The PDK used here is IHP SG13G2 with a modified .lib file: the timing, capacitance and power values were changed, while the .lef, .gds and wire RC files are unchanged. All results below are for the modified .lib, and differ from what the original PDK gives.

$ cat config.mk
export PLATFORM = ihp-sg13g2
export DESIGN_NAME = vram_write_arbiter
export DESIGN_NICKNAME = d
export VERILOG_FILES = /design/src/rtl/vram_pkg.sv /design/src/rtl/vram_port_mux.sv /design/src/rtl/vram_write_arbiter.sv
export SDC_FILE = /design/constraint.sdc
export NUM_CORES = 1
export LEC_CHECK = 0
export ABC_AREA = 1
export ABC_CLOCK_PERIOD_IN_PS = 2400
export BUFFER_PORTS_ARGS = -buffer_cell sg13g2_buf_2
export CAP_MARGIN = 0
export CELL_PAD_IN_SITES_DETAIL_PLACEMENT = 0
export CELL_PAD_IN_SITES_GLOBAL_PLACEMENT = 2
export CORE_UTILIZATION = 27
export DETAILED_ROUTE_END_ITERATION = 12
export HOLD_SLACK_MARGIN = 0.06
export LIB_FILES = /design/modified/sg13g2_stdcell_typ_1p20V_25C.lib
export PLACE_DENSITY = 0.95
export SYNTH_ARGS = -nofsm -noshare
export SYNTH_HDL_FRONTEND = slang
export SYNTH_SLANG_ARGS = --single-unit
$ cat constraint.sdc
create_clock -name clk -period 2.4 [get_ports clk]
set_input_delay 0.48 -clock clk [delete_from_list [all_inputs] [get_ports clk]]
set_output_delay 0.48 -clock clk [all_outputs]
set_load 0.05 [all_outputs]
$ cat src/rtl/vram_pkg.sv
// Shared types and constants for the VRAM write arbiter and its port mux.
package vram_pkg;

  localparam int unsigned ADDR_W           = 11;
  localparam int unsigned DATA_W           = 8;
  localparam int unsigned VRAM_DEPTH       = 1200;
  localparam int unsigned CLR_TIMEOUT_DFLT = 2047;

  // First cell of the status-text area; the text writer owns cells from here on.
  localparam logic [ADDR_W-1:0] TXT_BASE_ADDR = 11'd120;

  typedef enum logic [2:0] {
    ST_IDLE      = 3'd0,
    ST_CLR_START = 3'd1,
    ST_CLR_BUSY  = 3'd2,
    ST_GRANT_DRW = 3'd3,
    ST_GRANT_TXT = 3'd4
  } arb_state_t;

  typedef enum logic [1:0] {
    SRC_NONE = 2'd0,
    SRC_CLR  = 2'd1,
    SRC_DRW  = 2'd2,
    SRC_TXT  = 2'd3
  } port_sel_t;

endpackage

$ cat src/rtl/vram_port_mux.sv
// 3:1 select of the clear / drawer / text write ports onto the single VRAM
// write port, with an out-of-range address check on the selected write.
module vram_port_mux
  import vram_pkg::*;
#(
  parameter int unsigned DEPTH = VRAM_DEPTH
) (
  input  port_sel_t          sel,
  input  logic               clr_we,
  input  logic [ADDR_W-1:0]  clr_addr,
  input  logic [DATA_W-1:0]  clr_data,
  input  logic               drw_we,
  input  logic [ADDR_W-1:0]  drw_addr,
  input  logic [DATA_W-1:0]  drw_data,
  input  logic               txt_we,
  input  logic [ADDR_W-1:0]  txt_addr,
  input  logic [DATA_W-1:0]  txt_data,
  output logic               vram_we,
  output logic [ADDR_W-1:0]  vram_addr,
  output logic [DATA_W-1:0]  vram_data,
  output logic               addr_err
);

  logic              sel_we;
  logic [ADDR_W-1:0] sel_addr;
  logic [DATA_W-1:0] sel_data;
  logic              in_range;

  // Route the owning port; with no owner the VRAM port is held at zero.
  always_comb begin
    sel_we   = 1'b0;
    sel_addr = '0;
    sel_data = '0;
    case (sel)
      SRC_CLR: begin
        sel_we   = clr_we;
        sel_addr = clr_addr;
        sel_data = clr_data;
      end
      SRC_DRW: begin
        sel_we   = drw_we;
        sel_addr = drw_addr;
        sel_data = drw_data;
      end
      SRC_TXT: begin
        sel_we   = txt_we;
        sel_addr = txt_addr;
        sel_data = txt_data;
      end
      default: begin
        sel_we   = 1'b0;
        sel_addr = '0;
        sel_data = '0;
      end
    endcase
  end

  assign in_range  = ({{(32-ADDR_W){1'b0}}, sel_addr} < DEPTH);
  // Address and data still pass through on a bad write; only the strobe is blocked.
  assign vram_we   = sel_we & in_range;
  assign vram_addr = sel_addr;
  assign vram_data = sel_data;
  assign addr_err  = sel_we & ~in_range;

endmodule

$ cat src/rtl/vram_write_arbiter.sv
// Arbitrates the single VRAM write port between the clear engine, the
// tile/map drawer and the status-text writer. Clearing always wins.
//
//   state        | meaning
//   -------------+------------------------------------------------------
//   ST_IDLE      | port unowned, VRAM outputs zero, arbitration point
//   ST_CLR_START | one-cycle clr_start pulse, clear port owns VRAM
//   ST_CLR_BUSY  | waiting for clr_done low-then-high, or timeout
//   ST_GRANT_DRW | drawer owns VRAM until drw_req drops
//   ST_GRANT_TXT | text writer owns VRAM until txt_req drops
module vram_write_arbiter #(
  parameter int unsigned VRAM_DEPTH  = vram_pkg::VRAM_DEPTH,
  parameter int unsigned CLR_TIMEOUT = vram_pkg::CLR_TIMEOUT_DFLT
) (
  input  logic                          clk,
  input  logic                          rst,
  input  logic                          redraw,
  output logic                          clr_start,
  input  logic                          clr_we,
  input  logic [vram_pkg::ADDR_W-1:0]   clr_addr,
  input  logic [vram_pkg::DATA_W-1:0]   clr_data,
  input  logic                          clr_done,
  input  logic                          drw_req,
  input  logic                          drw_we,
  input  logic [vram_pkg::ADDR_W-1:0]   drw_addr,
  input  logic [vram_pkg::DATA_W-1:0]   drw_data,
  output logic                          drw_gnt,
  input  logic                          txt_req,
  input  logic                          txt_we,
  input  logic [vram_pkg::ADDR_W-1:0]   txt_addr,
  input  logic [vram_pkg::DATA_W-1:0]   txt_data,
  output logic                          txt_gnt,
  output logic                          vram_we,
  output logic [vram_pkg::ADDR_W-1:0]   vram_addr,
  output logic [vram_pkg::DATA_W-1:0]   vram_data,
  output logic                          busy,
  output logic                          fault
);

  import vram_pkg::*;

  localparam logic [10:0] TMO_LAST = 11'(CLR_TIMEOUT - 1);

  arb_state_t state;
  arb_state_t state_nxt;
  port_sel_t  port_sel;
  logic       rr_drw_first;
  logic       pending;
  logic       seen_low;
  logic [10:0] tmo_cnt;
  logic       addr_err;
  logic       clr_finish;
  logic       tmo_hit;
  logic       grant_drw_now;

  // A clear only finishes on a rising clr_done seen after it went low.
  assign clr_finish    = (state == ST_CLR_BUSY) && clr_done && seen_low;
  assign tmo_hit       = (state == ST_CLR_BUSY) && !clr_finish && (tmo_cnt >= TMO_LAST);
  assign grant_drw_now = drw_req && (rr_drw_first || !txt_req);

  // State register.
  always_ff @(posedge clk) begin
    if (rst) state <= ST_IDLE;
    else     state <= state_nxt;
  end

  // Next-state logic: clear requests beat draw requests, grants are never preempted.
  always_comb begin
    state_nxt = state;
    case (state)
      ST_IDLE: begin
        if (redraw || pending)  state_nxt = ST_CLR_START;
        else if (grant_drw_now) state_nxt = ST_GRANT_DRW;
        else if (txt_req)       state_nxt = ST_GRANT_TXT;
      end
      ST_CLR_START: state_nxt = ST_CLR_BUSY;
      ST_CLR_BUSY:  if (clr_finish || tmo_hit) state_nxt = ST_IDLE;
      ST_GRANT_DRW: if (!drw_req) state_nxt = ST_IDLE;
      ST_GRANT_TXT: if (!txt_req) state_nxt = ST_IDLE;
      default:      state_nxt = ST_IDLE;
    endcase
  end

  // Outputs decoded from state so reset immediately yields idle outputs.
  always_comb begin
    clr_start = 1'b0;
    drw_gnt   = 1'b0;
    txt_gnt   = 1'b0;
    port_sel  = SRC_NONE;
    case (state)
      ST_CLR_START: begin
        clr_start = 1'b1;
        port_sel  = SRC_CLR;
      end
      ST_CLR_BUSY:  port_sel = SRC_CLR;
      ST_GRANT_DRW: begin
        drw_gnt  = 1'b1;
        port_sel = SRC_DRW;
      end
      ST_GRANT_TXT: begin
        txt_gnt  = 1'b1;
        port_sel = SRC_TXT;
      end
      default: port_sel = SRC_NONE;
    endcase
  end

  assign busy = (state != ST_IDLE);

  // Redraw seen outside IDLE waits here; IDLE always services it, a timeout drops it.
  always_ff @(posedge clk) begin
    if (rst)                              pending <= 1'b0;
    else if (state == ST_IDLE || tmo_hit) pending <= 1'b0;
    else if (redraw)                      pending <= 1'b1;
  end

  // Remember that the clear engine has actually gone busy in this clear.
  always_ff @(posedge clk) begin
    if (rst)                                       seen_low <= 1'b0;
    else if (state == ST_CLR_START)                seen_low <= 1'b0;
    else if (state == ST_CLR_BUSY && !clr_done)    seen_low <= 1'b1;
  end

  // Saturating clear-duration counter, restarted whenever a clear is launched.
  always_ff @(posedge clk) begin
    if (rst)
      tmo_cnt <= '0;
    else if (state == ST_IDLE && state_nxt == ST_CLR_START)
      tmo_cnt <= '0;
    else if (state == ST_CLR_BUSY && tmo_cnt != 11'h7FF)
      tmo_cnt <= tmo_cnt + 11'd1;
  end

  // Round-robin pointer: the requester just granted loses the next tie.
  always_ff @(posedge clk) begin
    if (rst)                                               rr_drw_first <= 1'b1;
    else if (state == ST_IDLE && state_nxt == ST_GRANT_DRW) rr_drw_first <= 1'b0;
    else if (state == ST_IDLE && state_nxt == ST_GRANT_TXT) rr_drw_first <= 1'b1;
  end

  // Sticky fault: out-of-range write or clear engine that never finished.
  always_ff @(posedge clk) begin
    if (rst)                      fault <= 1'b0;
    else if (addr_err || tmo_hit) fault <= 1'b1;
  end

  vram_port_mux #(
    .DEPTH (VRAM_DEPTH)
  ) u_port_mux (
    .sel       (port_sel),
    .clr_we    (clr_we),
    .clr_addr  (clr_addr),
    .clr_data  (clr_data),
    .drw_we    (drw_we),
    .drw_addr  (drw_addr),
    .drw_data  (drw_data),
    .txt_we    (txt_we),
    .txt_addr  (txt_addr),
    .txt_data  (txt_data),
    .vram_we   (vram_we),
    .vram_addr (vram_addr),
    .vram_data (vram_data),
    .addr_err  (addr_err)
  );

endmodule
$ cat ihp-sg13g2_excerpts/config.mk
# From ihp-sg13g2/config.mk (excerpt)
# A value set with ?= is a default, which the design's own settings replace.
export DONT_USE_CELLS += \
sg13g2_lgcp_1 \
sg13g2_sighold \
sg13g2_slgcp_1 \
sg13g2_dfrbp_2
export MIN_ROUTING_LAYER    ?= Metal2
export MAX_ROUTING_LAYER    ?= Metal5
$ cat ihp-sg13g2_excerpts/tech.lef
# From ihp-sg13g2/lef/sg13g2_tech.lef (excerpt)
LAYER Metal1
  TYPE ROUTING ;
  DIRECTION HORIZONTAL ;
  PITCH 0.42 ;
  WIDTH 0.16 ;
END Metal1
LAYER Metal2
  TYPE ROUTING ;
  DIRECTION VERTICAL ;
  PITCH 0.48 ;
  WIDTH 0.20 ;
END Metal2
LAYER Metal3
  TYPE ROUTING ;
  DIRECTION HORIZONTAL ;
  PITCH 0.42 ;
  WIDTH 0.20 ;
END Metal3
LAYER Metal4
  TYPE ROUTING ;
  DIRECTION VERTICAL ;
  PITCH 0.48 ;
  WIDTH 0.20 ;
END Metal4
LAYER Metal5
  TYPE ROUTING ;
  DIRECTION HORIZONTAL ;
  PITCH 0.42 ;
  WIDTH 0.20 ;
END Metal5
# From ihp-sg13g2/lef/sg13g2_stdcell.lef (excerpt)
SITE CoreSite
  CLASS CORE ;
  SIZE 0.48 BY 3.78 ;
END CoreSite
$ cat ihp-sg13g2_excerpts/setRC.tcl
# From ihp-sg13g2/setRC.tcl (excerpt)
# kohm/um and pF/um, for estimates until the routed wires are extracted.
set_layer_rc -layer Metal2 -resistance 2.53519E-03 -capacitance 1.69121E-04
set_layer_rc -layer Metal3 -resistance 1.54329E-03 -capacitance 1.82832E-04
set_layer_rc -layer Metal4 -resistance 6.31424E-04 -capacitance 1.66454E-04
set_layer_rc -layer Metal5 -resistance 6.84051E-04 -capacitance 8.57431E-05
set_wire_rc -signal -resistance 2.07259E-03 -capacitance 1.73072E-04
set_wire_rc -clock -resistance 2.48603E-03 -capacitance 1.44812E-04
$ cat ihp-sg13g2_excerpts/modified/cells.lib
/* modified .lib (not the original values) */
/* An excerpt, not the whole library; the values are the modified ones that the flow read. Cells:
   for some kinds of gate, the type with the most instances after synthesis (run 1). It also covers
   part of the worst setup path after synthesis (run 1). Delay tables are given for some arcs of
   that path, cut to the rows and columns near its slews and loads. The other tables are samples,
   cut to their first index points. Other cells, attributes and tables are omitted. */
/* /design/modified/sg13g2_stdcell_typ_1p20V_25C.lib (modified) */
library (sg13g2_stdcell_typ_1p20V_25C) {
  delay_model : table_lookup;
  capacitive_load_unit (1,pf);
  leakage_power_unit : "1pW";
  time_unit : "1ns";
  voltage_unit : "1V";
  nom_voltage : 1.2;
  power_lut_template (POWER_7x7ds1) {
    variable_1 : input_transition_time;
    variable_2 : total_output_net_capacitance;
  }
  lu_table_template (TIMING_DELAY_7x7ds1) {
    variable_1 : input_net_transition;
    variable_2 : total_output_net_capacitance;
  }
  power_lut_template (passive_POWER_7x1ds1) {
    variable_1 : input_transition_time;
  }
  cell (sg13g2_a21oi_1) {
    area : 9.072;
    pin (Y) {
      direction : "output";
      function : "!((A1*A2)+B1)";
      timing () {
        related_pin : "A1";
        timing_sense : negative_unate;
        timing_type : combinational;
        cell_rise (TIMING_DELAY_7x7ds1) {
          index_1 ("0.0186, 0.0966, 0.174");
          index_2 ("0.0234, 0.039, 0.0648");
          values ( \
            "0.182277, 0.274111, 0.425998", \
            "0.215385, 0.307651, 0.459788", \
            "0.243221, 0.336661, 0.489046" \
          );
        }
      }
    }
    pin (A1) {
      direction : "input";
      capacitance : 0.00310434;
      rise_capacitance : 0.0030755;
      fall_capacitance : 0.00313318;
    }
    pin (A2) {
      direction : "input";
      capacitance : 0.00314097;
      rise_capacitance : 0.00318869;
      fall_capacitance : 0.00309325;
    }
    pin (B1) {
      direction : "input";
      capacitance : 0.00296464;
      rise_capacitance : 0.00303726;
      fall_capacitance : 0.00289202;
    }
  }
  cell (sg13g2_a22oi_1) {
    area : 10.8486;
    cell_leakage_power : 118.035;
    pin (Y) {
      direction : "output";
      function : "!((A1*A2)+(B1*B2))";
    }
    pin (A1) {
      direction : "input";
      capacitance : 0.00319672;
      rise_capacitance : 0.00317299;
      fall_capacitance : 0.00322045;
    }
    pin (A2) {
      direction : "input";
      capacitance : 0.00318856;
      rise_capacitance : 0.00324147;
      fall_capacitance : 0.00313566;
    }
    pin (B1) {
      direction : "input";
      capacitance : 0.00312901;
      rise_capacitance : 0.0032703;
      fall_capacitance : 0.00298772;
    }
    pin (B2) {
      direction : "input";
      capacitance : 0.00310585;
      rise_capacitance : 0.00317115;
      fall_capacitance : 0.00304056;
    }
  }
  cell (sg13g2_and2_1) {
    area : 9.072;
    cell_leakage_power : 79.8138;
    pin (X) {
      direction : "output";
      function : "(A*B)";
      timing () {
        related_pin : "B";
        timing_sense : positive_unate;
        timing_type : combinational;
        cell_rise (TIMING_DELAY_7x7ds1) {
          index_1 ("0.0186, 0.0966");
          index_2 ("0.001, 0.0234");
          values ( \
            "0.0609434, 0.120148", \
            "0.0875325, 0.147416" \
          );
        }
      }
    }
    pin (A) {
      direction : "input";
      capacitance : 0.0021866;
      rise_capacitance : 0.00218816;
      fall_capacitance : 0.00218504;
    }
    pin (B) {
      direction : "input";
      capacitance : 0.00218106;
      rise_capacitance : 0.00222697;
      fall_capacitance : 0.00213516;
    }
  }
  cell (sg13g2_buf_1) {
    area : 7.2576;
    cell_leakage_power : 49.6426;
    pin (X) {
      direction : "output";
      function : "A";
      timing () {
        related_pin : "A";
        timing_sense : positive_unate;
        timing_type : combinational;
        cell_rise (TIMING_DELAY_7x7ds1) {
          index_1 ("0.0186, 0.0966, 0.174");
          index_2 ("0.001, 0.0234, 0.039");
          values ( \
            "0.0636172, 0.147603, 0.20338", \
            "0.106207, 0.191012, 0.24688", \
            "0.132849, 0.218597, 0.274359" \
          );
        }
      }
    }
    pin (A) {
      direction : "input";
      capacitance : 0.00199178;
      rise_capacitance : 0.0020176;
      fall_capacitance : 0.00196596;
    }
  }
  cell (sg13g2_dfrbpq_1) {
    area : 48.9888;
    cell_leakage_power : 459.464;
    pin (Q) {
      direction : "output";
      function : "IQ";
      timing () {
        related_pin : "CLK";
        timing_sense : non_unate;
        timing_type : rising_edge;
        cell_rise (TIMING_DELAY_7x7ds1) {
          index_1 ("0.0186, 0.0966, 0.174");
          index_2 ("0.001, 0.0234, 0.039");
          values ( \
            "0.146933, 0.208263, 0.24898", \
            "0.18225, 0.24412, 0.284946", \
            "0.206379, 0.268135, 0.308951" \
          );
        }
      }
    }
    pin (CLK) {
      direction : "input";
      capacitance : 0.00207726;
      rise_capacitance : 0.00222701;
      fall_capacitance : 0.00190255;
      internal_power () {
        rise_power (passive_POWER_7x1ds1) {
          index_1 ("0.0186, 0.0966, 0.174");
          values ( \
            "0.00773276, 0.00746235, 0.00748083" \
          );
        }
      }
    }
    pin (D) {
      direction : "input";
      capacitance : 0.00106471;
      rise_capacitance : 0.00105715;
      fall_capacitance : 0.00107229;
    }
    pin (RESET_B) {
      direction : "input";
      capacitance : 0.00381499;
      rise_capacitance : 0.00382244;
      fall_capacitance : 0.00380879;
    }
    ff (IQ,IQN) {
      clear : "RESET_B'";
      clocked_on : "CLK";
      next_state : "D";
    }
  }
  cell (sg13g2_inv_1) {
    area : 5.4432;
    cell_leakage_power : 53.5527;
    pin (Y) {
      direction : "output";
      function : "!(A)";
      timing () {
        related_pin : "A";
        timing_sense : negative_unate;
        timing_type : combinational;
        cell_rise (TIMING_DELAY_7x7ds1) {
          index_1 ("0.0186, 0.0966, 0.174");
          index_2 ("0.001, 0.0234, 0.039");
          values ( \
            "0.0236494, 0.0976314, 0.147358", \
            "0.0458084, 0.146486, 0.198193", \
            "0.0568782, 0.185185, 0.242923" \
          );
        }
      }
    }
    pin (A) {
      direction : "input";
      capacitance : 0.00220794;
      rise_capacitance : 0.00224778;
      fall_capacitance : 0.0021681;
    }
  }
  cell (sg13g2_nand2_1) {
    area : 7.2576;
    cell_leakage_power : 39.8103;
    pin (Y) {
      direction : "output";
      function : "!(A*B)";
      timing () {
        related_pin : "A";
        timing_sense : negative_unate;
        timing_type : combinational;
        cell_rise (TIMING_DELAY_7x7ds1) {
          index_1 ("0.0186, 0.0966");
          index_2 ("0.001, 0.0234, 0.039");
          values ( \
            "0.0279431, 0.106838, 0.160018", \
            "0.0537579, 0.159301, 0.214378" \
          );
        }
        cell_fall (TIMING_DELAY_7x7ds1) {
          index_1 ("0.0186, 0.0966, 0.174");
          index_2 ("0.001, 0.0234, 0.039, 0.0648, 0.108");
          values ( \
            "0.0370836, 0.152695, 0.231096, 0.36055, 0.577373", \
            "0.0651054, 0.203687, 0.283118, 0.412768, 0.629669", \
            "0.0809004, 0.247474, 0.332334, 0.464213, 0.681186" \
          );
        }
      }
      timing () {
        related_pin : "B";
        timing_sense : negative_unate;
        timing_type : combinational;
        cell_rise (TIMING_DELAY_7x7ds1) {
          index_1 ("0.3294, 0.6408, 1.263");
          index_2 ("0.001, 0.0234");
          values ( \
            "0.103384, 0.273492", \
            "0.130695, 0.370776", \
            "0.161283, 0.496872" \
          );
        }
      }
      internal_power () {
        related_pin : "B";
        rise_power (POWER_7x7ds1) {
          index_1 ("0.0186, 0.0966, 0.174");
          index_2 ("0.001, 0.0234");
          values ( \
            "0.00140025, 0.00150616", \
            "0.00129074, 0.00140844", \
            "0.00137425, 0.00136417" \
          );
        }
      }
    }
    pin (A) {
      direction : "input";
      capacitance : 0.00251076;
      rise_capacitance : 0.00254705;
      fall_capacitance : 0.00247447;
    }
    pin (B) {
      direction : "input";
      capacitance : 0.00259096;
      rise_capacitance : 0.00269355;
      fall_capacitance : 0.00248837;
    }
  }
  cell (sg13g2_nand3_1) {
    area : 9.072;
    pin (Y) {
      direction : "output";
      function : "!(A*B*C)";
      timing () {
        related_pin : "C";
        timing_sense : negative_unate;
        timing_type : combinational;
        cell_rise (TIMING_DELAY_7x7ds1) {
          index_1 ("0.0186, 0.0966, 0.174");
          index_2 ("0.001, 0.0234");
          values ( \
            "0.0386055, 0.11795", \
            "0.0759569, 0.171698", \
            "0.097514, 0.215494" \
          );
        }
      }
    }
    pin (A) {
      direction : "input";
      capacitance : 0.0025054;
      rise_capacitance : 0.00253669;
      fall_capacitance : 0.00247411;
    }
    pin (B) {
      direction : "input";
      capacitance : 0.00261826;
      rise_capacitance : 0.00270997;
      fall_capacitance : 0.00252654;
    }
    pin (C) {
      direction : "input";
      capacitance : 0.00259188;
      rise_capacitance : 0.00269722;
      fall_capacitance : 0.00248654;
    }
  }
  cell (sg13g2_nor2_2) {
    area : 10.8864;
    cell_leakage_power : 121.079;
    pin (Y) {
      direction : "output";
      function : "!(A+B)";
      timing () {
        related_pin : "A";
        timing_sense : negative_unate;
        timing_type : combinational;
        cell_rise (TIMING_DELAY_7x7ds1) {
          index_1 ("0.0186, 0.0966");
          index_2 ("0.001, 0.0234");
          values ( \
            "0.050819, 0.137002", \
            "0.0809192, 0.176598" \
          );
        }
      }
    }
    pin (A) {
      direction : "input";
      capacitance : 0.00516495;
      rise_capacitance : 0.00512426;
      fall_capacitance : 0.00520565;
    }
    pin (B) {
      direction : "input";
      capacitance : 0.00498784;
      rise_capacitance : 0.0051185;
      fall_capacitance : 0.00485718;
    }
  }
  cell (sg13g2_o21ai_1) {
    area : 9.072;
    cell_leakage_power : 84.8488;
    pin (Y) {
      direction : "output";
      function : "!((A1+A2)*B1)";
      timing () {
        related_pin : "A1";
        timing_sense : negative_unate;
        timing_type : combinational;
        cell_rise (TIMING_DELAY_7x7ds1) {
          index_1 ("0.0186, 0.0966, 0.174");
          index_2 ("0.001, 0.0234, 0.039");
          values ( \
            "0.0775361, 0.259407, 0.383941", \
            "0.110604, 0.296997, 0.42186", \
            "0.132105, 0.329167, 0.454487" \
          );
        }
      }
      internal_power () {
        related_pin : "B1";
        rise_power (POWER_7x7ds1) {
          index_1 ("0.0186, 0.0966");
          index_2 ("0.001, 0.0234");
          values ( \
            "0.00141543, 0.00184466", \
            "0.00128725, 0.0016474" \
          );
        }
      }
    }
    pin (A1) {
      direction : "input";
      capacitance : 0.00279839;
      rise_capacitance : 0.00287527;
      fall_capacitance : 0.0027215;
    }
    pin (A2) {
      direction : "input";
      capacitance : 0.0027727;
      rise_capacitance : 0.00292786;
      fall_capacitance : 0.00261754;
    }
    pin (B1) {
      direction : "input";
      capacitance : 0.00266399;
      rise_capacitance : 0.00273868;
      fall_capacitance : 0.0025893;
    }
  }
  cell (sg13g2_tiehi) {
    area : 7.2576;
    cell_leakage_power : 36.5816;
    pin (L_HI) {
      direction : "output";
      function : "1";
    }
  }
  cell (sg13g2_xnor2_1) {
    area : 14.5152;
    cell_leakage_power : 95.4358;
    pin (Y) {
      direction : "output";
      function : "!(A^B)";
      timing () {
        related_pin : "A";
        timing_sense : non_unate;
        timing_type : combinational;
        cell_rise (TIMING_DELAY_7x7ds1) {
          index_1 ("0.0186, 0.0966, 0.174");
          index_2 ("0.001, 0.0234, 0.039");
          values ( \
            "0.0630995, 0.216241, 0.320563", \
            "0.0950478, 0.253556, 0.3583", \
            "0.114895, 0.285786, 0.391434" \
          );
        }
      }
    }
    pin (A) {
      direction : "input";
      capacitance : 0.00416012;
      rise_capacitance : 0.00418469;
      fall_capacitance : 0.00413556;
    }
    pin (B) {
      direction : "input";
      capacitance : 0.00376535;
      rise_capacitance : 0.00378111;
      fall_capacitance : 0.00374959;
    }
  }
}
(results with the modified .lib)
== Use of the excerpt's cells after synthesis (run 1) ==
Cells by type
  inv_1: count 32, total area 174.2 um^2
  nand2_1: count 29, total area 210.5 um^2
  o21ai_1: count 25, total area 226.8 um^2
  dfrbpq_1: count 18, total area 881.8 um^2
  a22oi_1: count 16, total area 173.6 um^2
  nand3_1: count 13, total area 117.9 um^2
  nor2_2: count 9, total area 98.0 um^2
  a21oi_1: count 7, total area 63.5 um^2
  xnor2_1: count 6, total area 87.1 um^2
  and2_1: count 6, total area 54.4 um^2
  buf_1: count 3, total area 21.8 um^2
  tiehi: count 1, total area 7.3 um^2
  other types (18): count 39, total area 420.9 um^2
  total: count 204, total area 2537.7 um^2

== Cell delays on the worst setup path before layout (run 1) ==
No wires, ideal clock.
Launch
  path kind: input to output
  arrival at the input port: 0.4800 ns
Arc by arc
  nand3_1: pins C -> Y, edge in and out fall -> rise, slew at the input 0.0000 ns, output load 0.0022 pF, arc delay 0.0338 ns
  and2_1: pins B -> X, edge in and out rise -> rise, slew at the input 0.0464 ns, output load 0.0026 pF, arc delay 0.0745 ns
  nand2_1: pins A -> Y, edge in and out rise -> fall, slew at the input 0.0221 ns, output load 0.0525 pF, arc delay 0.3011 ns
  nand2_1: pins B -> Y, edge in and out fall -> rise, slew at the input 0.3672 ns, output load 0.0026 pF, arc delay 0.1190 ns
  nand2_1: pins A -> Y, edge in and out rise -> fall, slew at the input 0.0972 ns, output load 0.0025 pF, arc delay 0.0744 ns
  nand2_1: pins A -> Y, edge in and out fall -> rise, slew at the input 0.0514 ns, output load 0.0026 pF, arc delay 0.0450 ns
  nand2_1: pins A -> Y, edge in and out rise -> fall, slew at the input 0.0967 ns, output load 0.0056 pF, arc delay 0.0936 ns
  a21oi_1: pins A1 -> Y, edge in and out fall -> rise, slew at the input 0.0706 ns, output load 0.0500 pF, arc delay 0.3613 ns
End of the path
  arrival time: 1.5829 ns
  data required time: 1.9200 ns
  setup slack: 0.3371 ns

(results with the modified .lib)
==> summary.txt, run 1 <==
Flow run
  • Maxcap violations: 0

Placement
  • Final HPWL DP: 5920 um
  • Port bufs: 90
  • Pre-CTS setup slack: 0.446 ns
  • Routability cong.: 0.538
  • Placed cell area: 0.00348 mm2
  • Cell Count Post-Placement: 314

Critical path
  • Crit Reg-Reg Startpoint: state[2]$_SDFF_PP0_
  • Critical Path Start: state[2]$_SDFF_PP0_
  • Startpoint Class: flip-flop
  • CP Class: flip-flop to primary output
  • RR Endpoint: fault$_SDFFE_PP0P_
  • CP arrival: 1.73 ns
  • Critical Path RT: 1.92 ns
  • R2R setup slack: 0.89 ns
  • Crit end category: primary output
  • R2R cell count: 10
  • Worst setup endpoint: vram_we
  • Worst Path Max Fanout: 8

Timing
  • Worst setup margin: 0.190 ns
  • Final slew viol count: 0
  • Fin. Hold Viols: 0
  • Final min period: 2.21 ns
  • FMAX: 452 MHz
  • Final setup skew: 0.00661 ns
  • Slew @ Worst Pin: 0.242 ns
  • Hold WS: 0.315 ns
  • Worst slew margin: 90.4%
  • TNS Setup: 0 ns
  • RSZ-0062 raised after global routing: no
  • Fin crit share: 92.1%
  • Max-fanout violation count: 0
  • Final setup fails: 0

Yosys
  • Yosys warns: 1
  • Yosys cell types: 30
  • Register area share after synthesis: 34.7%
  • Cells after synthesis: 204
  • Synth Flop Type: dfrbpq_1
  • Syn avg cell area: 12.4 um2
  • Yosys top cell by area: dfrbpq_1
  • Share of the synthesized area in the top cell type: 34.7%
  • Synth top cells by count: inv_1, nand2_1, o21ai_1
  • Synth area leaders: dfrbpq_1, o21ai_1, nand2_1
  • Mapped Area: 0.00254 mm2
  • Post-synthesis register bit count: 18
  • Count leader, synth: inv_1

Detailed routing
  • DRC errors left: 0
  • DRT Pass-1 Iters: 4
  • Wirelength per Cell: 21.2 um
  • Total number of vias: 1579
  • Vias per inst: 4.92
  • Antenna-violating nets left: 0
  • Wirelength, routed: 6810 um
  • DR iter-0 viols: 81

Finish
  • Reg area: 882 um2
  • Area grow syn2layout: 40.3%
  • Area taken by multi-input logic gates: 0.00135 mm2
  • Filler Cells Inserted: 620
  • Final #Nets: 387
  • Finished Layout Cells: 321
  • Cell area after layout: 0.00356 mm2
  • Fin util: 39.1%
  • Antenna cells: 0
  • Share of cells above drive strength 1: 38.0%

Floorplan
  • # rows: 25
  • Starting Density: 27.8%
  • Core Area: 0.00912 mm2
  • Die area: 0.0174 mm2
  • # Taps: 0
  • Die height: 132 um
  • IO Pins: 91
  • Die span in x: 132 um

Clocking
  • H-tree depth: 2
  • Clock Latency Late Sink: 0.24 ns
  • Hold_buf cts: 0
  • Max Buffers Root-to-Sink: 2
  • Root Buffer Master: buf_4
  • Clock sink count: 18
  • CTS tree: done
  • Worst-path clk slew: 0.05 ns
  • Number of buffers created by CTS: 5

Hold path
  • HP Class: flip-flop to flip-flop

Power
  • PD cells: 267 mW/mm2
  • Power, Total: 951 uW
  • Peak supply drop: 2.53 mV
  • P_leak: 227 nW

Global routing
  • GRT Util Overall: 5.39%
  • Initial antenna violation count: 0
  • Total congestion overflow: 0
  • Largest net degree at the start of global routing: 9
  • Global-route wire length before repair: 10400 um
  • Vias in the first global route: 1619

Outcome
  • Status: completed
worst max-delay path: stages (launching register included):
cell      delay (ns)
dfrbpq_1        0.25
inv_4           0.06
nand3_1         0.10
nand2_2         0.14
inv_2           0.13
buf_1           0.20
o21ai_1         0.11
nor2_1          0.08
nand2_1         0.10
a21oi_1         0.09
buf_2           0.21
placed cells by master (no fill, tap or decap), drive strengths merged:
cell type / n
dfrbpq: 18
and3: 3
xor2: 1
a21o: 1
tiehi: 18
nand2: 33
xnor2: 6
nor2: 16
buf: 104
nor2b: 2
and2: 6
a22oi: 16
o21ai: 25
nand4: 2
nand3: 13
nor4: 3
inv: 41
nor3: 4
a21oi: 9
routing by layer:
metal,wire (um),vias to the layer above,track usage [%]
Metal1,-,904,-
Metal2,3410,663,12.7
Metal3,3360,12,9.23
Metal4,42,0,0
Metal5,0,-,0
state kept, by name, summed over array words and instances (netlist names):
signal	cells
fault	1
pending	1
rr_drw_first	1
seen_low	1
state	3
tmo_cnt	11
area by class of cell:
| cell class | instances | share of cell area [%] |
|---|---|---|
| clock inverters | 2 | 0.306 |
| repair buffers | 99 | 24.9 |
| flip-flops and latches | 18 | 24.8 |
| clock buffers | 5 | 2.04 |
| tie cells | 18 | 3.67 |
| multi-input cells | 140 | 38.0 |
| inverters | 39 | 6.42 |
where the power goes:
| part | switching [mW] | internal (mW) |
|---|---|---|
| clock | 0.0607 | 0.0678 |
| sequential | 0.0149 | 0.304 |
| combinational | 0.373 | 0.130 |
logic make-up after synthesis:
kind of cell	count (synthesis)	synth area share (%)
other	1	0.286
buffers and inverters	45	11.7
DFF	18	34.7
AOI/OAI and AO/OA	51	19.9
and+or+nand+nor	82	29.3
xor gates and xnor gates	7	4.00
worst min path at each step:
stage                                startpoint                    end  slack (ns)  cells past startpoint
final                     seen_low$_SDFFE_PP0P_  seen_low$_SDFFE_PP0P_        0.32                      2
after detailed placement  seen_low$_SDFFE_PP0P_  seen_low$_SDFFE_PP0P_        0.29                      2
after global placement    seen_low$_SDFFE_PP0P_  seen_low$_SDFFE_PP0P_        0.28                      2
after CTS                 seen_low$_SDFFE_PP0P_  seen_low$_SDFFE_PP0P_        0.32                      2
after floorplan           seen_low$_SDFFE_PP0P_  seen_low$_SDFFE_PP0P_        0.26                      2
after global routing      seen_low$_SDFFE_PP0P_  seen_low$_SDFFE_PP0P_        0.34                      2
repair_timing:
| action | CTS | global route |
|---|---|---|
| resized for setup | 0 | 1 |
| setup buffers | 0 | 0 |
| endpoints found under the setup margin | 0 | 1 |
(Power assumes the default switching activity.)
==> inputs of run 2 (changes only) <==
--- a/config.mk
+++ b/config.mk
@@ -12,6 +12,7 @@
 export CELL_PAD_IN_SITES_DETAIL_PLACEMENT = 0
 export CELL_PAD_IN_SITES_GLOBAL_PLACEMENT = 2
 export CORE_UTILIZATION = 27
+export CTS_BUF_LIST = sg13g2_buf_8 sg13g2_buf_16
 export DETAILED_ROUTE_END_ITERATION = 12
 export HOLD_SLACK_MARGIN = 0.06
 export LIB_FILES = /design/modified/sg13g2_stdcell_typ_1p20V_25C.lib
(results with the modified .lib)
==> summary.txt, run 2 (synthesis results as in run 1) <==
Outcome
  • Status: completed

Detailed routing
  • Wirelength per Cell: 21.3 um (+0.19%)
  • Antenna-violating nets left: 0 (unchanged)
  • DRC errors left: 0 (unchanged)
  • Wl on Metal2: 3410 um (+0.15%)
  • Vias per inst: 4.90 (-0.38%)
  • DR WL Metal3: 3360 um (about the same)
  • DRT Pass-1 Iters: 4 (unchanged)
  • Uppermost layer routed: Metal4
  • DR WL Metal4: 50 um (+19%)
  • DR iter-0 viols: 68 (-16%)
  • Wirelength, routed: 6830 um (+0.19%)
  • Total number of vias: 1573 (-0.38%)

Power
  • Peak supply drop: 5.48 mV (+120%)
  • P_leak: 226 nW (-0.43%)
  • PD cells: 285 mW/mm2 (+6.8%)

Timing
  • Final setup fails: 0 (unchanged)
  • Worst slew margin: 90.4% (about the same)
  • TNS Setup: 0 ns (unchanged)
  • Final setup skew: 0.00262 ns (-0.00399 ns)
  • Slew @ Worst Pin: 0.242 ns (+0.00000858 ns)
  • Final slew viol count: 0 (unchanged)
  • Max-fanout violation count: 0 (unchanged)
  • Hold WS: 0.311 ns (-0.00435 ns)
  • FMAX: 463 MHz (+2.3%)
  • Fin crit share: 90.0% (-2.1 points)
  • Fin. Hold Viols: 0 (unchanged)
  • RSZ-0062 raised after global routing: no
  • Final min period: 2.16 ns (-0.0498 ns)

Placement
  • Cell Count Post-Placement: 314 (unchanged)
  • Routability cong.: 0.538 (unchanged)
  • Port bufs: 90 (unchanged)
  • Final HPWL DP: 5920 um (unchanged)
  • Placed cell area: 0.00348 mm2 (unchanged)

Finish
  • Top reg by flops: tmo_cnt
  • Fin util: 39.5% (+0.48 points)
  • Finished Layout Cells: 321 (unchanged)
  • Filler Cells Inserted: 617 (-0.48%)
  • Antenna cells: 0 (unchanged)
  • Area grow syn2layout: 42.0%
  • Flip-flop count of the largest register after layout: 11 (unchanged)
  • Share of cells above drive strength 1: 37.7% (-0.31 points)
  • Most frequent cells in the layout: buf_2, inv_1, nand2_1
  • Biggest regs: tmo_cnt x11, state x3
  • Most common cell after layout, fill and taps aside: buf_2
  • Final #Nets: 387 (unchanged)
  • Cell area after layout: 0.00361 mm2 (+1.2%)

Floorplan
  • # Taps: 0 (unchanged)
  • Core Area: 0.00912 mm2 (unchanged)
  • Die height: 132 um (unchanged)
  • IO Pins: 91 (unchanged)
  • Die area: 0.0174 mm2 (unchanged)
  • Die span in x: 132 um (unchanged)
  • # rows: 25 (unchanged)
  • Starting Density: 27.8% (unchanged)

Critical path
  • CP arrival: 1.68 ns (-0.05 ns)
  • RR Endpoint: fault$_SDFFE_PP0P_
  • Critical Path RT: 1.92 ns (about the same)
  • R2R setup slack: 0.84 ns (-0.05 ns)
  • Crit Reg-Reg Startpoint: state[0]$_SDFF_PP0_
  • Crit end category: primary output
  • R2R cell count: 9 (-1)
  • CP Class: flip-flop to primary output
  • Worst Path Max Fanout: 8 (unchanged)
  • Startpoint Class: flip-flop

Global routing
  • Initial antenna violation count: 0 (unchanged)
  • Global-route wire length before repair: 10400 um (about the same)
  • Largest net degree at the start of global routing: 9 (unchanged)
  • Vias in the first global route: 1623 (+0.25%)
  • GRT Util Overall: 5.41% (+0.018 points)
  • Total congestion overflow: 0 (unchanged)

Hold path
  • HP Class: flip-flop to flip-flop
  • Hold Path Origin: seen_low$_SDFFE_PP0P_
  • Worst Hold Path Cells: 2 (unchanged)
  • Worst hold endpoint: seen_low$_SDFFE_PP0P_

Clocking
  • CTS tree: done
  • H-tree depth: 2 (unchanged)
  • Post-cts resize count: 0 (unchanged)
  • Hold_buf cts: 0 (unchanged)
  • Max Buffers Root-to-Sink: 2 (unchanged)
  • Number of buffers created by CTS: 5 (unchanged)
  • Root Buffer Master: buf_8
  • Worst-path clk slew: 0.03 ns (-0.02 ns)
  • Clock sink count: 18 (unchanged)
  • Clock Latency Late Sink: 0.18 ns (-0.06 ns)
  • Post-CTS Setup Inserts: 0 (unchanged)

Flow run
  • Maxcap violations: 0 (unchanged)
==> run 2: cell types whose count changed in the layout (fill, tap and decap cells not counted) <==
cell / previous run / this run
buf_2: 92 / 91
buf_8: 0 / 5
buf_4: 5 / 0
buf_1: 7 / 8
==> run 2: cell type report <==
type | instances | area, um2 | share of cell area, %
Timing Repair Buffer | 99 | 884 | 24.5
Multi-Input combinational cell | 140 | 1350 | 37.5
Clock buffer | 5 | 118 | 3.27
Clock inverter | 2 | 10.9 | 0.302
Tie cell | 18 | 131 | 3.62
Sequential cell | 18 | 882 | 24.5
Inverter | 39 | 229 | 6.34
==> run 2: routing by layer <==
layer / global-route usage [%] / up-vias
Metal1: - / 901
Metal2: 12.7 / 662
Metal3: 9.29 / 10
Metal4: 0 / 0
Metal5: 0 / -
==> run 2: worst max-delay path, cell delays in order (launching register included) <==
cell and delay, ns:
dfrbpq_1 0.22, inv_1 0.09, nor2_2 0.09, and2_1 0.16, buf_1 0.24, buf_2 0.20, a22oi_1 0.07, o21ai_1 0.10
a21oi_1 0.11, buf_2 0.20
==> run 2: where the power goes <==
group	total, mW	internal, mW	switching [mW]
clock network	0.205	0.134	0.0715
logic	0.502	0.130	0.373
registers	0.320	0.305	0.0149
total	1.03	0.569	0.459
==> run 2: worst max path at each step <==
stage | start | to | depth (start not counted)
CTS | state[2]$_SDFF_PP0_ | vram_we | 10
detailed placement | state[2]$_SDFF_PP0_ | vram_we | 10
finish | state[0]$_SDFF_PP0_ | vram_we | 9
floorplan | txt_addr[4] | vram_we | 8
global placement | state[1]$_SDFF_PP0_ | vram_we | 10
global route | state[0]$_SDFF_PP0_ | vram_we | 9
==> run 2: through the flow <==
stage	total power [mW]	setup slack, ns
final	1.03	0.240
after global routing	1.09	0.0467
after CTS	1.04	0.234
after detailed placement	0.826	0.446
after global placement	0.829	0.447
after floorplan	0.671	0.337
